--- config.mk ---
export PLATFORM = asap7
export DESIGN_NAME = lsu_mem_ctrl
export DESIGN_NICKNAME = d
export VERILOG_FILES = /design/src/rtl/lsu_mem_ctrl_pkg.sv /design/src/rtl/lsu_mem_ctrl_ld_align_ext.sv /design/src/rtl/lsu_mem_ctrl.sv
export SDC_FILE = /design/constraint.sdc
export NUM_CORES = 1
export LEC_CHECK = 0
export ABC_CLOCK_PERIOD_IN_PS = 620
export BUFFER_PORTS_ARGS = -buffer_cell BUFx2_ASAP7_75t_R
export CORE_MARGIN = 1.5
export CORE_UTILIZATION = 55
export CORNER = TC
export CTS_BUF_LIST = BUFx4_ASAP7_75t_R BUFx8_ASAP7_75t_R BUFx16f_ASAP7_75t_R
export DETAILED_ROUTE_END_ITERATION = 10
export PLACE_DENSITY = 0.92
export SETUP_SLACK_MARGIN = 50.0
export SYNTH_ARGS = -nofsm -noshare
export SYNTH_HDL_FRONTEND = slang
export SYNTH_SLANG_ARGS = --single-unit
--- constraint.sdc ---
# times in ps, capacitances in fF
create_clock -name clk -period 620 [get_ports clk]
set_input_delay 31 -clock clk [delete_from_list [all_inputs] [get_ports clk]]
set_output_delay 31 -clock clk [all_outputs]
set_load 2 [all_outputs]
--- src/rtl/lsu_mem_ctrl_pkg.sv ---
// Shared definitions for the load/store sequencer: funct3 width codes, response
// codes, FSM states and lane helpers.
package lsu_mem_ctrl_pkg;

  localparam logic [2:0] WIDTH_B  = 3'b000;
  localparam logic [2:0] WIDTH_H  = 3'b001;
  localparam logic [2:0] WIDTH_W  = 3'b010;
  localparam logic [2:0] WIDTH_BU = 3'b100;
  localparam logic [2:0] WIDTH_HU = 3'b101;

  localparam logic [1:0] ERR_OK      = 2'b00;
  localparam logic [1:0] ERR_ALIGN   = 2'b01;
  localparam logic [1:0] ERR_TIMEOUT = 2'b10;

  typedef enum logic [1:0] {
    ST_IDLE,
    ST_REQ,
    ST_WAIT,
    ST_DONE
  } state_e;

  // Illegal width code, or an access that straddles its natural alignment.
  function automatic logic access_fault(input logic [2:0] width, input logic [1:0] a);
    case (width)
      WIDTH_B, WIDTH_BU: access_fault = 1'b0;
      WIDTH_H, WIDTH_HU: access_fault = a[0];
      WIDTH_W:           access_fault = (a != 2'b00);
      default:           access_fault = 1'b1;
    endcase
  endfunction

  function automatic logic [3:0] lane_strobe(input logic [2:0] width, input logic [1:0] a);
    case (width)
      WIDTH_B, WIDTH_BU: lane_strobe = 4'b0001 << a;
      WIDTH_H, WIDTH_HU: lane_strobe = 4'b0011 << a;
      default:           lane_strobe = 4'b1111;
    endcase
  endfunction

  function automatic logic [31:0] lane_replicate(input logic [2:0] width, input logic [31:0] d);
    case (width)
      WIDTH_B, WIDTH_BU: lane_replicate = {4{d[7:0]}};
      WIDTH_H, WIDTH_HU: lane_replicate = {2{d[15:0]}};
      default:           lane_replicate = d;
    endcase
  endfunction

endpackage

--- src/rtl/lsu_mem_ctrl_ld_align_ext.sv ---
// Load data aligner: shifts the addressed byte/half down to bit 0 and applies
// sign or zero extension according to the funct3 width code.
module ld_align_ext
  import lsu_mem_ctrl_pkg::*;
(
  input  logic [31:0] i_rdata,
  input  logic [1:0]  i_addr_lo,
  input  logic [2:0]  i_width,
  output logic [31:0] o_data
);

  logic [31:0] w_shifted;

  assign w_shifted = i_rdata >> {i_addr_lo, 3'b000};

  always_comb begin
    o_data = w_shifted;
    case (i_width)
      WIDTH_B:  o_data = {{24{w_shifted[7]}}, w_shifted[7:0]};
      WIDTH_H:  o_data = {{16{w_shifted[15]}}, w_shifted[15:0]};
      WIDTH_BU: o_data = {24'h0, w_shifted[7:0]};
      WIDTH_HU: o_data = {16'h0, w_shifted[15:0]};
      default:  o_data = w_shifted;
    endcase
  end

endmodule

--- src/rtl/lsu_mem_ctrl.sv ---
// Load/store sequencer between the MEM stage and the data-memory port: one access
// per handshake, alignment checking, lane strobes, load extension and a bus timeout.
module lsu_mem_ctrl
  import lsu_mem_ctrl_pkg::*;
#(
  parameter int unsigned TIMEOUT_CYCLES = 255
) (
  input  logic        clk,
  input  logic        rst,
  input  logic        req_valid,
  output logic        req_ready,
  input  logic        req_we,
  input  logic [2:0]  req_width,
  input  logic [31:0] req_addr,
  input  logic [31:0] req_wdata,
  output logic        busy,
  output logic        mem_valid,
  input  logic        mem_ready,
  output logic        mem_we,
  output logic [31:0] mem_addr,
  output logic [3:0]  mem_wstrb,
  output logic [31:0] mem_wdata,
  input  logic        mem_rvalid,
  input  logic [31:0] mem_rdata,
  output logic        resp_valid,
  output logic [31:0] resp_data,
  output logic [1:0]  resp_err
);

  localparam logic [15:0] CNT_LAST = 16'(TIMEOUT_CYCLES - 1);

  state_e      r_state;
  state_e      w_next_state;
  logic        r_we;
  logic [2:0]  r_width;
  logic [31:0] r_addr;
  logic [31:0] r_wdata;
  logic [31:0] r_resp_data;
  logic [1:0]  r_resp_err;
  logic [15:0] r_cnt;

  logic        w_fault;
  logic        w_timeout;
  logic [31:0] w_ld_data;

  assign w_fault   = access_fault(req_width, req_addr[1:0]);
  assign w_timeout = (r_cnt == CNT_LAST);

  ld_align_ext u_align (
    .i_rdata   (mem_rdata),
    .i_addr_lo (r_addr[1:0]),
    .i_width   (r_width),
    .o_data    (w_ld_data)
  );

  always_ff @(posedge clk) begin
    if (rst) begin
      r_state <= ST_IDLE;
    end else begin
      r_state <= w_next_state;
    end
  end

  // The awaited memory event is tested before the timeout so it wins a tie.
  always_comb begin
    w_next_state = r_state;
    case (r_state)
      ST_IDLE: begin
        if (req_valid) begin
          w_next_state = w_fault ? ST_DONE : ST_REQ;
        end
      end
      ST_REQ: begin
        if (mem_ready) begin
          w_next_state = r_we ? ST_DONE : ST_WAIT;
        end else if (w_timeout) begin
          w_next_state = ST_DONE;
        end
      end
      ST_WAIT: begin
        if (mem_rvalid || w_timeout) begin
          w_next_state = ST_DONE;
        end
      end
      ST_DONE: w_next_state = ST_IDLE;
      default: w_next_state = ST_IDLE;
    endcase
  end

  always_ff @(posedge clk) begin
    if (rst) begin
      r_we        <= 1'b0;
      r_width     <= '0;
      r_addr      <= '0;
      r_wdata     <= '0;
      r_resp_data <= '0;
      r_resp_err  <= ERR_OK;
      r_cnt       <= '0;
    end else begin
      case (r_state)
        ST_IDLE: begin
          if (req_valid) begin
            r_we        <= req_we;
            r_width     <= req_width;
            r_addr      <= req_addr;
            r_wdata     <= req_wdata;
            r_resp_data <= '0;
            r_resp_err  <= w_fault ? ERR_ALIGN : ERR_OK;
            r_cnt       <= '0;
          end
        end
        ST_REQ: begin
          r_cnt <= r_cnt + 16'd1;
          if (!mem_ready && w_timeout) begin
            r_resp_err <= ERR_TIMEOUT;
          end
        end
        ST_WAIT: begin
          r_cnt <= r_cnt + 16'd1;
          if (mem_rvalid) begin
            r_resp_data <= w_ld_data;
          end else if (w_timeout) begin
            r_resp_err <= ERR_TIMEOUT;
          end
        end
        default: ;
      endcase
    end
  end

  assign req_ready  = (r_state == ST_IDLE);
  assign busy       = (r_state != ST_IDLE);
  assign mem_valid  = (r_state == ST_REQ);
  assign mem_we     = r_we;
  assign mem_addr   = {r_addr[31:2], 2'b00};
  assign mem_wstrb  = r_we ? lane_strobe(r_width, r_addr[1:0]) : 4'b0000;
  assign mem_wdata  = lane_replicate(r_width, r_wdata);
  assign resp_valid = (r_state == ST_DONE);
  assign resp_data  = r_resp_data;
  assign resp_err   = r_resp_err;

endmodule

# After elaboration in Yosys (flattened, before gate mapping)
# Index checks and enable logic that the tools add are counted.
# classes
n_reduce_logical,21
muxes,23
add_sub_neg,1
eq_ne,18
n_shift,3
# ops
cell,n
32-bit case mux with 2 select lines,2
32-bit case mux with 4 select lines,1
32-bit two-way mux,2
16-bit case mux with 2 select lines,1
32-bit by 5-bit >> shifter with 32-bit output,1
2-bit two-way mux,9
"16-bit by 1-bit adder with 16-bit output, second input constant",1
"16-bit by 8-bit equality test with 1-bit output, second input constant",1
16-bit two-way mux,1
"3-bit equality test, second input constant",4
"2-bit inequality test, second input constant",5
2-bit OR reduction,5
2-bit case mux with 4 select lines,1
4-bit case mux with 2 select lines,1
2-bit nonzero test,4
"3-bit by 1-bit equality test with 1-bit output, second input constant",2
3-bit logical NOT,2
2-bit case mux with 3 select lines,1
3-bit AND reduction,2
5-bit AND reduction,1
"2-bit equality test, second input constant",2
4-bit two-way mux,1
2-bit AND reduction,2
"1-bit by 2-bit << shifter with 4-bit output, first input constant",1
other kinds (12),13
# word_totals
input_bits,105
register_bits,120
elab_cells,74
out_inout_bits,107

# Longest topological paths before layout
# Gate-level depths: netlist of run 1.
# depth
ltp_word,6
depth_mapped,8
ltp_nobuf,6

# Cells and area by module
# Synthesis of run 1 repeated with hierarchy kept, for this count alone.
# hier_totals
hier_cells,848
hier_area_um2,99.086
# modules_own_cells
module,instances,cells_per_inst,area_each_um2,seq_area_each_um2
lsu_mem_ctrl,1,723,87.086,34.992
ld_align_ext,1,125,11.999,0.000

# Worst setup path before layout of run 1
# OpenSTA, ideal clock, no wires.
# synth_path
kind,register to register
startpoint,register r_state[0]
endpoint,register r_cnt[15]
setup_ps,21.6
n_path_buf,1
stages_incl_launch_ff,7
arrival_time_ps,286.0
setup_slack_ps,312.4
period_less_slack_ps,307.6
required_time_ps,598.4
path_cell_list,DFFHQNx1 -> BUFx6f -> XNOR2x1 -> OR4x2 -> OR4x2 -> OR4x1 -> AOI21x1
# synth_between
elab_chain_len,4
word_cells_on_any_way,8
cone_classes,3 x eq/ne; 1 x mux; 4 x reduce/logical
# synth_lines
element,line_no,text
"start, declared",lsu_mem_ctrl.sv:32,state_e r_state;
"start signal, assigned",lsu_mem_ctrl.sv:60,r_state <= w_next_state;
2-bit by 1-bit equality test with 1-bit output or 2-bit equality test (tied branches),lsu_mem_ctrl.sv:100,case (r_state)
2-bit OR reduction (no source line),n/a,
2-bit nonzero test (no source line),n/a,
2-bit AND reduction (no source line),n/a,
"end signal, assigned",lsu_mem_ctrl.sv:113,r_cnt <= r_cnt + 16'd1;
"end signal, assigned",lsu_mem_ctrl.sv:119,r_cnt <= r_cnt + 16'd1;
"end, declared",lsu_mem_ctrl.sv:40,logic [15:0] r_cnt;
# Parallel ways exist; a longest one is shown, timed or not.
# A chain may end at the register's enable or synchronous reset.

# Worst setup path after layout of run 1
# layout_path
startpoint,register r_addr[0]
endpoint,output mem_wstrb[2]
# layout_between
elab_chain_len,3
word_cells_on_any_way,4
cone_classes,2 x shift; 2 x mux
# layout_lines
element,line_no,text
"start, declared",lsu_mem_ctrl.sv:36,logic [31:0] r_addr;
"start signal, assigned",lsu_mem_ctrl.sv:105,r_addr <= req_addr;
2-bit by 2-bit << shifter with 4-bit output or 1-bit by 2-bit << shifter with 4-bit output (tied branches),"lsu_mem_ctrl_pkg.sv:35, lsu_mem_ctrl_pkg.sv:34",
4-bit case mux with 2 select lines *,lsu_mem_ctrl_pkg.sv:33,case (width)
4-bit two-way mux *,lsu_mem_ctrl.sv:136,"assign mem_wstrb = r_we ? lane_strobe(r_width, r_addr[1:0]) : 4'b0000;"
"end, declared",lsu_mem_ctrl.sv:21,"output logic [3:0] mem_wstrb,"
# Every way passes the cells marked *; elsewhere a longest branch is shown, timed or not.

==> results of run 1 <==
-- state kept, by name, indices dropped and copies added, names as in the netlist --
name	flops
resp_err	2
r_cnt	16
r_width	3
r_wdata	32
mem_we	1
resp_data	32
r_addr	32
r_state	2
-- logic make-up (layout without fill, tap and decap cells) --
kind of cell,count (synthesis),in the layout,share of synthesized area
buffers and inverters,215,594,0.131
AO/OA/AOI/OAI,233,233,0.289
flip-flops,120,120,0.372
XOR/XNOR,2,2,0.00357
other,1,2,0.000466
AND/OR/NAND/NOR,212,212,0.203
-- worst max-delay path: stages, from the launching register on --
cell      delay [ps]
DFFHQNx1         124
INVx1            109
AND2x2            62
AO21x1            27
AND2x2            20
BUFx2             22
-- repair_timing --
action / CTS / global route
hold buffers: 206 / 24
gates resized for setup: 0 / 0
setup buffers: 0 / 0
hold endpoints to repair: 103 / 22
setup endpoints to repair: 0 / 0
-- worst max-delay path by stage --
stage | cells past startpoint | startpoint | slack, ps | endpoint
after CTS | 5 | r_addr[0] | 122 | mem_wstrb[2]
after global placement | 5 | r_addr[0] | 185 | resp_data[21]
after floorplan | 6 | r_state[0] | 312 | r_cnt[15]
final | 5 | r_addr[0] | 109 | mem_wstrb[2]
after detailed placement | 5 | r_addr[0] | 178 | resp_data[21]
after global routing | 5 | r_addr[0] | 97 | mem_wstrb[2]
-- where the power goes --
group / switching (uW) / internal, uW
combinational: 123 / 144
sequential: 18.2 / 266
clock: 108 / 216
total: 250 / 626
-- cell type report --
type	count	area share
clock buffers	23	0.0483
clock inverters	9	0.00430
inverters	119	0.0406
multi-input cells	447	0.362
flip-flops and latches	120	0.272
well taps	94	0.0213
tie cells	2	0.000680
repair buffers	443	0.251
-- per-layer routing --
| layer | global-route usage | share of wire | vias up |
|---|---|---|---|
| M7 | 0 | 0 | - |
| M6 | 0 | 0 | 0 |
| M5 | 0.0403 | 0.053 | 0 |
| M4 | 0.0642 | 0.16 | 147 |
| M3 | 0.266 | 0.50 | 852 |
| M2 | 0.249 | 0.29 | 4565 |
| M1 | - | - | 3330 |
-- cell usage after synthesis --
cell      instances
INVx1           119
AO21x1           57
OA31x2            1
OR4x2             2
OA22x2            1
AO31x2            1
AND3x1           23
OR2x2            63
OR3x1            14
AND4x1            2
AND2x2           54
TIELOx1           1
AO32x1            8
AO211x2           9
OAI21x1           1
NOR3x1            4
AND5x1            1
OR2x4             1
OA21x2           24
AOI21x1           7
AOI22x1           1
NAND2x1          33
AOI211x1          3
OR4x1             5
BUFx6f            2
NOR2x1           10
AO22x1            2
OA221x2           1
DFFHQNx1        120
OA211x2         105
XOR2x2            1
AO221x1           8
XNOR2x1           1
BUFx2            94
OAI22x1           4
-- cells in the final DEF (no fill, tap or decap), types with 3 or more instances in the layout --
master    Yosys  final
AND3x1       23     23
BUFx2        94    439
AO32x1        8      8
OR3x1        14     14
INVx1       119    118
AND2x2       54     54
BUFx8         0      5
DFFHQNx1    120    120
AO221x1       8      8
OA21x2       24     24
NOR3x1        4      4
NOR2x1       10     10
AO21x1       57     57
BUFx16f       0     16
BUFx3         0      4
OAI22x1       4      4
AOI211x1      3      3
OR2x2        63     63
NAND2x1      33     33
INVx2         0      8
OR4x1         5      5
AO211x2       9      9
OA211x2     105    105
AOI21x1       7      7
-- through the flow --
stage	hold WS [ps]	setup slack [ps]	std cells
5_1_grt	1.36	97.0	1257
3_3_place_gp	60.2	185	995
6_report	3.74	109	1257
3_5_place_dp	61.1	178	995
2_1_floorplan	50.4	312	784
4_1_cts	-25.4	122	1233
==> flow_summary_export.csv, run 1 <==
group,metric,value,unit
cells_and_area,area_delta_synth_final,37.0,%
cells_and_area,seqCellArea,35.0,um^2
setup_path,startpoint_type,"flop",
timing,fin_setup_tns,0,ps
die,num_rows,47,
yosys,yosysTopAreaCell,"DFFHQNx1",
cells_and_area,n_antenna_cell,0,
min_path,worst_hold_path.num_cells,5,
yosys,netlist_area,93.9,um^2
die,core_area,165,um^2
die,die_w,16.1,um
route,wl_m2,827,um
yosys,yosysWarnings,1,
setup_path,rrSetupSlack,153,ps
route,wl_m3,1420,um
placed_design,dp_hpwl,1680,um
min_path,min_to,"resp_err[0]",
power_and_ir_drop,cellPowerDensity,6800,mW/mm^2
clock_tree,cts_sinks,120,
setup_path,arrival,480,ps
run,drv_cap,0,
yosys,synth_area_per_cell,0.120,um^2
yosys,ys_ff_latch,120,
die,dieHeight,16.1,um
route,vias,8894,
cells_and_area,drive_gt1_frac,0.635,
timing,slew_viol_final,0,
cells_and_area,final_util,0.779,
placed_design,place_area,105,um^2
setup_path,reg2reg_depth,5,
clock_tree,clock_tree.htree_level_count,4,
grt,grt_remaining_overflow,0,
timing,setup_viol,0,
yosys,synthCells,783,
die,dieArea,258,um^2
timing,fin_crit_sh,0.824,
clock_tree,cts_tree,"done",
setup_path,critPathKind,"reg2out",
timing,rsz0062_at_grt,"false",
timing,hold_viol_final,0,
setup_path,critPathMaxFanout,29,
setup_path,endpoint_kind,"output port",
route,postRouteAntennaNets,0,
route,wl_m4,459,um
clock_tree,clk_pin_slew_worst_paths,13,ps
clock_tree,root_buffer,"BUFx4",
timing,worst_pin_slew,249,ps
setup_path,r2r_start,"r_addr[0]",
min_path,holdCritStartpoint,"req_valid",
clock_tree,numCtsBuffers,17,
placed_design,gp_congestion,0.576,
timing,relSlewSlack,0.223,
route,drc,0,
yosys,ys_top_cells_by_area,"DFFHQNx1 (37%), OA211x2 (13%), BUFx2 (7.3%)",
setup_path,r2r-end,"resp_data[21]",
power_and_ir_drop,leakage,0.121,uW
min_path,hold_class,"in2reg",
clock_tree,clk_path_buf_depth,2,
route,first_iter_violations,196,
cells_and_area,fin_area,129,um^2
cells_and_area,fillCellCount,624,
power_and_ir_drop,vdd_drop_max,2710,uV
power_and_ir_drop,finalPower,875,uW
cells_and_area,multiInputGateArea,46.6,um^2
route,wl_per_cell,2.27,um
status,status,"complete, no violations",
setup_path,cp.required,589,ps
timing,layout_min_cycle_time,511,ps
route,drt-vias-per-instance,7.08,
placed_design,numPortBuffers,209,
timing,skew,6.09,ps
grt,grt_usage,0.127,
grt,grt_pass1_wl,4210,um
cells_and_area,finalNetCount,1255,
grt,grt_pass1_vias,8119,
yosys,yosysTopAreaCellShare,0.372,
die,ioPinCount,212,
yosys,seq_area_frac_synth,0.372,
yosys,synth_cell_types,35,
clock_tree,clk_latency,106,ps
timing,max_freq,1.96,GHz
route,dr.pass1.iters,4,
die,initial_utilization,0.569,
grt,grt_max_degree,85,
route,route.final.wire_length,2860,um
Power figures use the tool's default switching activity.
==> inputs of run 2 (changes only) <==
--- a/config.mk
+++ b/config.mk
@@ -5,14 +5,14 @@
 export SDC_FILE = /design/constraint.sdc
 export NUM_CORES = 1
 export LEC_CHECK = 0
-export ABC_CLOCK_PERIOD_IN_PS = 620
+export ABC_CLOCK_PERIOD_IN_PS = 440
 export BUFFER_PORTS_ARGS = -buffer_cell BUFx2_ASAP7_75t_R
 export CORE_MARGIN = 1.5
-export CORE_UTILIZATION = 55
+export CORE_UTILIZATION = 48
 export CORNER = TC
 export CTS_BUF_LIST = BUFx4_ASAP7_75t_R BUFx8_ASAP7_75t_R BUFx16f_ASAP7_75t_R
 export DETAILED_ROUTE_END_ITERATION = 10
-export PLACE_DENSITY = 0.92
+export PLACE_DENSITY = 0.86
 export SETUP_SLACK_MARGIN = 50.0
 export SYNTH_ARGS = -nofsm -noshare
 export SYNTH_HDL_FRONTEND = slang
==> constraint.sdc (replaced) <==
# times in ps, capacitances in fF
create_clock -name clk -period 440 [get_ports clk]
set_input_delay 22 -clock clk [delete_from_list [all_inputs] [get_ports clk]]
set_output_delay 22 -clock clk [all_outputs]
set_load 2 [all_outputs]
==> flow_summary_export.csv, run 2 (synthesis gave the netlist of run 1 again) <==
group,metric,value,unit
status,status,"complete, no violations",
setup_path,cp.depth,6,
min_path,hold_class,"in2reg",
clock_tree,cts_tree,"done",
clock_tree,cts_sinks,120,
cells_and_area,final_util,0.704,
setup_path,crit_chain,"BUFx3 -> INVx3 -> AO21x1 -> AO21x1 -> AND2x2 -> BUFx2",
route,vias,9157,
timing,setup_viol,0,
grt,grt_usage,0.111,
die,dieArea,289,um^2
grt,grt_pass1_wl,4100,um
cells_and_area,multiInputGateArea,46.6,um^2
placed_design,dp_hpwl,1730,um
setup_path,cpLargestDelayFamily,"buffers and inverters",
die,die_w,17.0,um
power_and_ir_drop,vdd_drop_max,4180,uV
setup_path,critPathKind,"reg2out",
die,ioPinCount,212,
power_and_ir_drop,leakage,0.128,uW
cells_and_area,drive_gt1_frac,0.657,
power_and_ir_drop,cellPowerDensity,9570,mW/mm^2
clock_tree,root_buffer,"BUFx4",
setup_path,startpoint_type,"flop",
cells_and_area,seqCellArea,35.0,um^2
run,drv_cap,0,
cells_and_area,n_antenna_cell,0,
cells_and_area,final_common_cell,"BUFx2",
timing,worst_pin_slew,229,ps
setup_path,slowest_stage,"DFFHQNx1",
setup_path,cpMostUsedCell,"AO21x1",
route,first_iter_violations,324,
die,core_area,192,um^2
route,wl_per_cell,2.16,um
setup_path,endpoint_kind,"output port",
timing,hold_viol_final,0,
setup_path,critPathMaxFanout,29,
cells_and_area,finalNetCount,1326,
timing,layout_min_cycle_time,373,ps
placed_design,numPortBuffers,209,
power_and_ir_drop,finalPower,1290,uW
timing,relSlewSlack,0.285,
timing,skew,6.53,ps
clock_tree,clk_path_buf_depth,2,
timing,fin_crit_sh,0.848,
min_path,worst_hold_path.num_cells,5,
route,postRouteAntennaNets,0,
timing,rsz0062_at_grt,"false",
clock_tree,clk_latency,106,ps
setup_path,reg2reg_depth,8,
grt,grt_pass1_vias,8240,
die,dieHeight,17.0,um
setup_path,cp.required,418,ps
placed_design,gp_congestion,0.607,
route,route.final.wire_length,2880,um
setup_path,critPathMaxStageDelay,53,ps
setup_path,crit_buf_inv,3,
clock_tree,clock_tree.htree_level_count,4,
route,drt-vias-per-instance,6.85,
cells_and_area,area_delta_synth_final,43.8,%
clock_tree,numCtsBuffers,17,
grt,grt_max_degree,70,
placed_design,dp_slack,79.4,ps
timing,max_freq,2.68,GHz
timing,fin_ws,66.7,ps
die,initial_utilization,0.490,
timing,fin_hold_ws,2.50,ps
timing,slew_viol_final,0,
die,num_rows,51,
setup_path,arrival,351,ps
timing,fin_setup_tns,0,ps
cells_and_area,layout_common_cells,"BUFx2 (502), DFFHQNx1 (120), INVx1 (117), OA211x2 (105), OR2x2 (63)",
route,dr.pass1.iters,4,
cells_and_area,fillCellCount,812,
grt,grt_remaining_overflow,0,
route,drc,0,
clock_tree,clk_pin_slew_worst_paths,14,ps
[run 2: metal layers]
| metal | GRT usage | routed length [um] |
|---|---|---|
| M7 | 0 | 0 |
| M6 | 0 | 0 |
| M5 | 0.0383 | 178 |
| M4 | 0.0590 | 437 |
| M3 | 0.221 | 1370 |
| M2 | 0.225 | 899 |
[run 2: per-stage QoR]
step | cells | cell area, um^2
floorplan | 784 | 94.0
global placement | 1011 | 106
detailed placement | 1011 | 106
CTS | 1253 | 129
global route | 1336 | 135
finish | 1336 | 135
[run 2: path summary, 6_finish.rpt]
| kind | from | to | slack [ps] |
|---|---|---|---|
| hold reg to reg | r_cnt[7] | r_cnt[7] | 72 |
| setup / recovery | r_width[1] | mem_wstrb[2] | 67 |
| setup reg to reg | r_state[1] | r_cnt[1] | 76 |
| hold / removal | req_addr[5] | r_addr[5] | 2 |
[run 2: area by class of cell]
| type | instances | area share |
|---|---|---|
| clock inverters | 10 | 0.00680 |
| well taps | 102 | 0.0220 |
| tie cells | 2 | 0.000648 |
| repair buffers | 514 | 0.280 |
| clock buffers | 22 | 0.0485 |
| multi-input cells | 447 | 0.345 |
| flip-flops and latches | 120 | 0.259 |
| inverters | 119 | 0.0389 |
[run 2: tightest hold or removal path, cell delays in order]
cell and delay [ps]:
BUFx2 15, BUFx2 18, BUFx2 17, OA211x2 30
BUFx2 19
[run 2: power breakdown]
group	internal [uW]	leakage (uW)	switching, uW
Clock	330	0.0114	174
Combinational	214	0.0899	181
Sequential	375	0.0268	19.6
Total	919	0.128	375
[run 2: what timing repair did]
item,4_1_cts,5_1_grt
endpoints found under the setup margin,1,1
hold buffers,210,83
setup buffers,0,0
gates resized for setup,1,1
gates cloned,0,0
endpoints found under the hold margin,104,74
==> inputs of run 3 (changes only) <==
--- a/config.mk
+++ b/config.mk
@@ -5,7 +5,7 @@
 export SDC_FILE = /design/constraint.sdc
 export NUM_CORES = 1
 export LEC_CHECK = 0
-export ABC_CLOCK_PERIOD_IN_PS = 440
+export ABC_CLOCK_PERIOD_IN_PS = 301
 export BUFFER_PORTS_ARGS = -buffer_cell BUFx2_ASAP7_75t_R
 export CORE_MARGIN = 1.5
 export CORE_UTILIZATION = 48
==> constraint.sdc (replaced) <==
# times in ps, capacitances in fF
create_clock -name clk -period 301 [get_ports clk]
set_input_delay 15.05 -clock clk [delete_from_list [all_inputs] [get_ports clk]]
set_output_delay 15.05 -clock clk [all_outputs]
set_load 2 [all_outputs]
==> flow_summary_export.csv, run 3 (synthesis gave the netlist of run 1 again) <==
group,metric,value,unit
status,status,"finished with violations",
status,violations,"negative setup slack",
setup_path,cp.required,286,ps
grt,grt_remaining_overflow,0,
die,core_area,192,um^2
timing,worst_pin_slew,107,ps
placed_design,dp_hpwl,1790,um
route,wl_m2,1050,um
cells_and_area,multiInputGateArea,47.8,um^2
clock_tree,numCtsBuffers,17,
route,wl_per_cell,2.55,um
die,initial_utilization,0.490,
cells_and_area,area_delta_synth_final,64.0,%
setup_path,reg2reg_depth,5,
route,vias,10408,
setup_path,r2r_start,"r_cnt[3]",
clock_tree,cts_sinks,120,
route,dr.pass1.iters,4,
run,drv_cap,0,
clock_tree,clk_path_buf_depth,2,
die,num_rows,51,
route,route.final.wire_length,3730,um
route,postRouteAntennaNets,0,
cells_and_area,final_common_cell,"BUFx2",
grt,grt_usage,0.133,
setup_path,arrival,301,ps
min_path,worst_hold_path.num_cells,7,
timing,relSlewSlack,0.667,
timing,slew_viol_final,0,
min_path,min_to,"r_state[0]",
timing,fin_ws,-15.3,ps
clock_tree,root_buffer,"BUFx4",
route,wl_m3,1900,um
min_path,hold_class,"in2reg",
timing,setup_viol,26,
route,drc,0,
setup_path,startpoint_type,"flop",
cells_and_area,fillCellCount,617,
clock_tree,clk_pin_slew_worst_paths,14,ps
min_path,holdCritStartpoint,"mem_ready",
setup_path,endpoint_kind,"output port",
timing,hold_viol_final,0,
cells_and_area,n_antenna_cell,0,
timing,max_freq,3.16,GHz
die,ioPinCount,212,
grt,grt_max_degree,35,
cells_and_area,drive_gt1_frac,0.708,
setup_path,r2r-end,"r_cnt[15]",
grt,grt_pass1_wl,4820,um
placed_design,gp_congestion,0.602,
setup_path,critPathKind,"reg2out",
die,dieHeight,17.0,um
route,top_layer,"M5",
clock_tree,clock_tree.htree_level_count,4,
placed_design,numPortBuffers,209,
timing,rsz0062_at_grt,"true",
timing,fin_crit_sh,1.05,
power_and_ir_drop,cellPowerDensity,13300,mW/mm^2
cells_and_area,seqCellArea,35.1,um^2
route,wl_m4,553,um
grt,grt_pass1_vias,9001,
power_and_ir_drop,leakage,0.160,uW
route,first_iter_violations,198,
route,drt-vias-per-instance,7.12,
placed_design,dp_slack,13.0,ps
die,die_w,17.0,um
timing,layout_min_cycle_time,316,ps
power_and_ir_drop,finalPower,2050,uW
clock_tree,clk_latency,107,ps
clock_tree,cts_tree,"done",
setup_path,critPathMaxFanout,8,
cells_and_area,finalNetCount,1453,
cells_and_area,final_util,0.803,
timing,skew,7.90,ps
setup_path,rrSetupSlack,13,ps
die,dieArea,289,um^2
power_and_ir_drop,vdd_drop_max,5560,uV
cells_and_area,layout_common_cells,"BUFx2 (505), DFFHQNx1 (114), INVx1 (110), OA211x2 (105), OR2x2 (63)",
[run 3: worst max-delay path: stages (launching register included)]
cell and delay [ps]:
DFFHQNx2 76, AND2x4 33, BUFx12f 23, NAND2x2 12
OA21x2 27, BUFx6f 18
[run 3: where the power goes]
group / switching, uW / total (uW) / internal, uW
Sequential: 25.7 / 574 / 549
Combinational: 331 / 775 / 444
Clock: 235 / 701 / 466
Total: 592 / 2050 / 1460
[run 3: what timing repair did]
action	4_1_cts	5_1_grt
gates resized for setup	149	40
cloned	16	7
hold buffers	225	94
setup buffers	39	22
endpoints found under the hold margin	108	49
pin swaps	107	86
endpoints found under the setup margin	133	150
[run 3: routing by layer]
metal,GRT usage,vias up
M1,-,3726
M2,0.259,5388
M3,0.281,1076
M4,0.0634,218
M5,0.0416,0
M6,0,0
M7,0,-
[run 3: layout make-up]
cell class              instances  share of cell area
repair buffers                640               0.362
multi-input cells             448               0.310
flip-flops and latches        120               0.228
clock buffers                  24              0.0424
inverters                     119              0.0354
well taps                     102              0.0193
clock inverters                 7             0.00284
tie cells                       2            0.000568
[run 3: how the worst max path moves through the flow]
stage,depth (start not counted),start,slack [ps],end
3_5_place_dp,5,r_cnt[3],13,r_cnt[15]
4_1_cts,6,r_width[1],-9,mem_wstrb[2]
6_report,5,r_width[1],-15,mem_wdata[12]
5_1_grt,5,r_width[0],-21,mem_wdata[28]
3_3_place_gp,5,r_cnt[3],16,r_cnt[15]
2_1_floorplan,6,r_state[0],-3,r_cnt[15]
[run 3: stage by stage]
step / cells / instance area (um^2) / hold WS [ps] / TNS (ps)
detailed placement: 1028 / 108 / 50.9 / 0
global route: 1462 / 154 / 5.32 / -381
floorplan: 784 / 94.1 / 34.5 / -3.35
global placement: 1028 / 108 / 50.7 / 0
finish: 1462 / 154 / 5.33 / -269
CTS: 1339 / 142 / -25.9 / -137
